$ cat src/rtl/nabp_image_stream_sink.sv
// nabp_image_stream_sink
//   Receiving end of the image-RAM write stream produced by the NABP image
//   addresser. Accepted beats go into a small FIFO, and the head of the FIFO
//   is committed to the internal image RAM once per cycle. The source is
//   throttled through a registered ir_enable. A pulse reports when a frame
//   has been fully committed. A host read port gives access to the image
//   whenever no frame is being received.
//
// Ports
//   clk        : clock, all logic on the rising edge
//   reset_n    : asynchronous reset, active-high (despite the name)
//   ir_kick    : beat valid strobe from the addresser
//   ir_addr    : beat write address
//   ir_val     : beat write data
//   ir_done    : end-of-frame pulse
//   ir_enable  : registered "sink can accept a beat this cycle"
//   frame_done : one-cycle pulse, frame fully committed to RAM
//   err_drop   : sticky, a beat was dropped; cleared when the next frame starts
//   beat_count : beats committed in the current/last frame (saturating)
//   rd_en      : host read request
//   rd_addr    : host read address
//   rd_data    : host read data, one cycle after rd_en
//   rd_valid   : rd_data valid strobe
module nabp_image_stream_sink #(
  parameter int DATA_WIDTH = 16,
  parameter int ADDR_WIDTH = 6,
  parameter int FIFO_DEPTH = 4
) (
  input  logic                  clk,
  input  logic                  reset_n,
  input  logic                  ir_kick,
  input  logic [ADDR_WIDTH-1:0] ir_addr,
  input  logic [DATA_WIDTH-1:0] ir_val,
  input  logic                  ir_done,
  output logic                  ir_enable,
  output logic                  frame_done,
  output logic                  err_drop,
  output logic [ADDR_WIDTH:0]   beat_count,
  input  logic                  rd_en,
  input  logic [ADDR_WIDTH-1:0] rd_addr,
  output logic [DATA_WIDTH-1:0] rd_data,
  output logic                  rd_valid
);

  localparam int PTR_W = $clog2(FIFO_DEPTH);
  localparam int CNT_W = PTR_W + 1;
  localparam logic [CNT_W-1:0] FULL_COUNT = CNT_W'(FIFO_DEPTH);
  localparam logic [CNT_W-1:0] SKID_LIMIT = CNT_W'(FIFO_DEPTH - 2);
  localparam logic [ADDR_WIDTH:0] BEAT_MAX = {1'b1, {ADDR_WIDTH{1'b0}}};

  typedef enum logic [1:0] {IDLE, RECV, DRAIN, DONE} state_t;

  state_t state;
  state_t state_next;

  logic [ADDR_WIDTH-1:0] fifo_addr [FIFO_DEPTH];
  logic [DATA_WIDTH-1:0] fifo_val  [FIFO_DEPTH];
  logic [PTR_W-1:0]      wr_ptr;
  logic [PTR_W-1:0]      rd_ptr;
  logic [CNT_W-1:0]      count;
  logic [CNT_W-1:0]      count_next;

  logic [DATA_WIDTH-1:0] ram [2**ADDR_WIDTH];

  logic accept_state;
  logic push;
  logic pop;
  logic drop;
  logic frame_start;
  logic host_ok;

  // A beat is only taken when the registered enable was high in an accepting
  // state. The extra full check only guards against a misbehaving source.
  // Any other kick is a drop. A frame starts on the first kick or done seen
  // in IDLE, even one that is dropped.
  always_comb begin
    accept_state = (state == IDLE) || (state == RECV);
    push         = ir_kick && ir_enable && accept_state && (count != FULL_COUNT);
    pop          = (count != '0);
    drop         = ir_kick && !push;
    frame_start  = (state == IDLE) && (ir_kick || ir_done);
    host_ok      = (state == IDLE) || (state == DONE);
    count_next   = count + CNT_W'(push) - CNT_W'(pop);
  end

  // State register
  always_ff @(posedge clk or posedge reset_n) begin
    if (reset_n) state <= IDLE;
    else         state <= state_next;
  end

  // Next-state logic. DRAIN waits until the FIFO is empty. The pop that
  // empties it writes the RAM on the same edge, so no write is outstanding
  // once the count reads zero.
  always_comb begin
    state_next = state;
    case (state)
      IDLE: begin
        if (ir_done)      state_next = DRAIN;
        else if (ir_kick) state_next = RECV;
      end
      RECV:  if (ir_done) state_next = DRAIN;
      DRAIN: if (count == '0) state_next = DONE;
      DONE:  state_next = IDLE;
      default: state_next = IDLE;
    endcase
  end

  // Output logic
  always_comb begin
    frame_done = (state == DONE);
  end

  // The enable is looked ahead one cycle. The limit leaves one free slot for
  // the beat the source may still present while it reacts to a deassert.
  always_ff @(posedge clk or posedge reset_n) begin
    if (reset_n) ir_enable <= 1'b0;
    else         ir_enable <= ((state_next == IDLE) || (state_next == RECV)) &&
                              (count_next <= SKID_LIMIT);
  end

  // FIFO pointers and occupancy. Pointers wrap naturally at the power-of-two depth.
  always_ff @(posedge clk or posedge reset_n) begin
    if (reset_n) begin
      wr_ptr <= '0;
      rd_ptr <= '0;
      count  <= '0;
    end else begin
      if (push) wr_ptr <= wr_ptr + 1'b1;
      if (pop)  rd_ptr <= rd_ptr + 1'b1;
      count <= count_next;
    end
  end

  // FIFO payload storage, no reset needed
  always_ff @(posedge clk) begin
    if (push) begin
      fifo_addr[wr_ptr] <= ir_addr;
      fifo_val[wr_ptr]  <= ir_val;
    end
  end

  // Image RAM commit. The RAM has no reset. After a reset the count is zero,
  // so anything still queued is never written.
  always_ff @(posedge clk) begin
    if (pop) ram[fifo_addr[rd_ptr]] <= fifo_val[rd_ptr];
  end

  // Frame status. err_drop is reloaded at frame start rather than simply
  // cleared. A frame opened by a dropped kick therefore still reports the drop.
  always_ff @(posedge clk or posedge reset_n) begin
    if (reset_n) begin
      err_drop   <= 1'b0;
      beat_count <= '0;
    end else begin
      if (frame_start) err_drop <= drop;
      else if (drop)   err_drop <= 1'b1;

      if (frame_start)                        beat_count <= '0;
      else if (pop && (beat_count != BEAT_MAX)) beat_count <= beat_count + 1'b1;
    end
  end

  // Host read port, only served outside reception. A commit on the same edge
  // is not visible, so the old word is returned.
  always_ff @(posedge clk or posedge reset_n) begin
    if (reset_n) begin
      rd_data  <= '0;
      rd_valid <= 1'b0;
    end else begin
      rd_valid <= rd_en && host_ok;
      if (rd_en && host_ok) rd_data <= ram[rd_addr];
    end
  end

endmodule

$ cat config.mk
export PLATFORM = asap7
export DESIGN_NAME = nabp_image_stream_sink
export DESIGN_NICKNAME = d
export VERILOG_FILES = /design/src/rtl/nabp_image_stream_sink.sv
export SDC_FILE = /design/constraint.sdc
export NUM_CORES = 1
export LEC_CHECK = 0
export ABC_AREA = 1
export CORE_MARGIN = 1
export CORE_UTILIZATION = 25
export CORNER = WC
export DETAILED_ROUTE_END_ITERATION = 10
export DONT_BUFFER_PORTS = 1
export PLACE_DENSITY = 0.53
export SYNTH_ARGS = -nofsm -noshare
export SYNTH_HDL_FRONTEND = slang
export SYNTH_SLANG_ARGS = --single-unit
$ cat constraint.sdc
# times in ps, capacitances in fF
create_clock -name clk -period 500 [get_ports clk]
set_input_delay 75 -clock clk [delete_from_list [all_inputs] [get_ports clk]]
set_output_delay 75 -clock clk [all_outputs]
set_load 3 [all_outputs]
==> impl_results.md <==
- Outcome: finished, violations left
- Violated checks: negative setup slack
- Final Skew: 16.2 ps
- GRT Residual Overflow: 0
- Leakage: 13400 nW
- Final WS setup: -83.9 ps
- Vias per inst: 7.76
- NumNets Final: 6849
- Fin Setup TNS: -63182 ps
- Die H: 59.7 µm
- Die ar.: 0.00356 mm²
- Slew @ Worst Pin: 314 ps
- First-pass GRT wire length: 32.9 mm
- Ys flop type: DFFHQNx1
- Count leader, synth: DFFHQNx1
- Clock latency on the worst-skew pair: 142 ps
- Reg2reg end: ram[10][10]
- Tot Pwr: 0.0108 W
- CTS buffer count: 68
- Top cell type's share of synthesized area: 39.0%
- Final ANT Viol Nets: 0
- Clk sinks: 1147
- Seq cells post-synth: 1147
- RR Startpoint: rd_ptr[0]
- Synth cell count leaders: DFFHQNx1 (1112), NAND2x1 (883), OAI21x1 (852)
- Drt drc: 0
- Area growth syn-to-layout: 19.0%
- Yosys Warn Count: 1
- Fin crit share: 117%
- Slew Viols, Final: 0
- Share of post-route cells with drive strength above 1: 33.9%
- DP Area: 891 µm²
- Site Rows: 213
- Largest net degree at the start of global routing: 142
- Post-Syn Area per Cell: 0.132 µm²
- PwrDens: 11000 mW/mm²
- VDD IR max: 4.13 mV
- Clock buffer depth: 3
- Seq/Total Area, Yosys: 40.6%
- CTS tree: done
- Core Box Area: 0.00331 mm²
- Synthesized area: 832 µm²
- Final Hold Fails: 0
- Final cell count without fillers: 7512
- Top fanout value on the critical path: 6
- GR Util All Layers: 7.60%
- DR pass1 iterations: 5
- Hpwl dp: 14.8 mm
- Setup violators final: 1024
- IO Pins: 60
- Setup CP Type: reg -> reg
- Worst Hold Class: in -> reg
- Cells after synthesis: 6325
- Vias in the first global route: 50700
- Synth async-reset ratio: 3.05%
- Worst-path clk slew: 22 ps
- Critical path arrival: 696 ps
- Final Util: 29.9%
- Max-cap violations: 0
- Via count: 58300
- H-tree lvl count: 3
- Worst R2R Setup Slack: -84 ps
- Design area: 990 µm²
- Synth top area cells: DFFHQNx1 (39%), OAI21x1 (12%), NAND2x1 (9.3%)
- N_diodes: 0
- Hold Startpoint: rd_addr[2]
- RSZ-0062 raised after global routing: true
- FMAX: 1.71 GHz
- Routed WL: 23.4 mm
- Final min period: 584 ps
- Reg2Reg Depth: 10
- DRT iter0 DRCs: 815
- WL/cell: 3.11 µm
- Post-Place Cells: 7113
- Hold Crit Endpoint: rd_data[4]
- Die width: 59.7 µm
- Initial core utilization: 25.1%
- Final Wtd Congestion: 0.558
- CP required: 612 ps
- IO Port Bufs: 0
- Root buf cell: BUFx16f
- Yosys cell types: 38
- Critical path startpoint category: register
- Hold path cells: 6
- CP endpoint kind: register
- Leading area contributor after synthesis: DFFHQNx1
- Fillers: 14200
- Slew HR: 2.02%
==> cell type report <==
type / count / area (µm²) / area share, %
multi-input cells: 4324 / 456 / 46.0
flip-flops and latches: 1147 / 338 / 34.1
repair buffers: 943 / 124 / 12.5
clock buffers: 104 / 36.1 / 3.64
well taps: 641 / 18.7 / 1.89
inverters: 296 / 13.8 / 1.39
clock inverters: 21 / 3.09 / 0.312
tie cells: 35 / 1.53 / 0.155
repair inverters: 1 / 0.102 / 0.0103
==> stage by stage <==
stage / hold WS [ps] / setup WS (ps)
after floorplan: 72.8 / -28.7
after global placement: 74.7 / -232
after detailed placement: 75.3 / -236
after CTS: 0.530 / -76.0
after global routing: 7.77 / -95.5
final: 14.5 / -83.9
==> critical path, cell delays in order (launching register included) <==
cell,delay [ps]
DFFASRHQNx1,119
BUFx6f,46
AO21x1,37
OAI22x1,64
BUFx3,57
AND3x4,49
BUFx12f,30
NAND2x2,35
BUFx6f,48
NAND2x1,21
OA21x2,34
==> flip-flops by register name (all words and copies together) (netlist names), 2 cells and up <==
register	count
fifo_val	64
wr_ptr	2
state	2
rd_data	16
fifo_addr	24
ram	1024
rd_ptr	2
count	3
beat_count	7
==> worst max path at each step <==
| stage | slack (ps) | end | cells after the start | from |
|---|---|---|---|---|
| after global routing | -96 | ram[30][12] | 10 | rd_ptr[0] |
| after detailed placement | -236 | rd_data[12] | 12 | rd_addr[0] |
| after global placement | -232 | rd_data[12] | 12 | rd_addr[0] |
| after CTS | -76 | ram[12][15] | 11 | rd_ptr[1] |
| after floorplan | -29 | ram[60][2] | 12 | rd_ptr[1] |
| final | -84 | ram[10][10] | 10 | rd_ptr[0] |
==> cells in the final DEF (no fill, tap or decap), types with 273 or more instances in the layout <==
cell,count
NAND2x2,279
BUFx6f,341
OAI21x1,852
NOR2x1,532
INVx1,273
AOI21x1,404
BUFx2,292
NAND2x1,674
AO21x1,451
OA21x2,624
DFFHQNx1,1112
==> layer usage <==
layer | vias to the layer above | GRT usage [%] | part of all wire [%] | routed length [µm]
M1 | 21700 | - | - | -
M3 | 2681 | 15.0 | 47 | 11000
M4 | 192 | 1.93 | 8.6 | 2010
M2 | 33700 | 19.1 | 43 | 10000
M5 | 0 | 0.884 | 1.5 | 357
M7 | - | 0 | 0 | 0
M6 | 0 | 0 | 0 | 0
==> timing repair <==
action | CTS | global route
hold endpoints to repair | 144 | 0
hold buffers | 106 | 0
setup buffers | 70 | 24
endpoints found under the setup margin | 1040 | 1054
gates cloned | 58 | 22
pin swaps | 52 | 44
resized for setup | 473 | 202
==> cells by family (layout without fill, tap and decap cells) <==
| group | after synthesis | count (layout) | share of synthesized area [%] |
|---|---|---|---|
| buffers and inverters | 857 | 1365 | 7.30 |
| flip-flops | 1147 | 1147 | 40.6 |
| other | 1 | 35 | 0.00526 |
| XOR/XNOR | 6 | 6 | 0.116 |
| AND/OR/NAND/NOR | 1936 | 1940 | 21.2 |
| AO/OA/AOI/OAI | 2378 | 2378 | 30.8 |
==> report_power, final <==
part,switching [W],internal (W),total (W),leakage [nW]
sequential,0.000622,0.00363,0.00425,3750
clock,0.000821,0.00129,0.00211,840
combinational,0.00233,0.00214,0.00448,8800
total,0.00378,0.00705,0.0108,13400
Power figures use the tool's default switching activity.
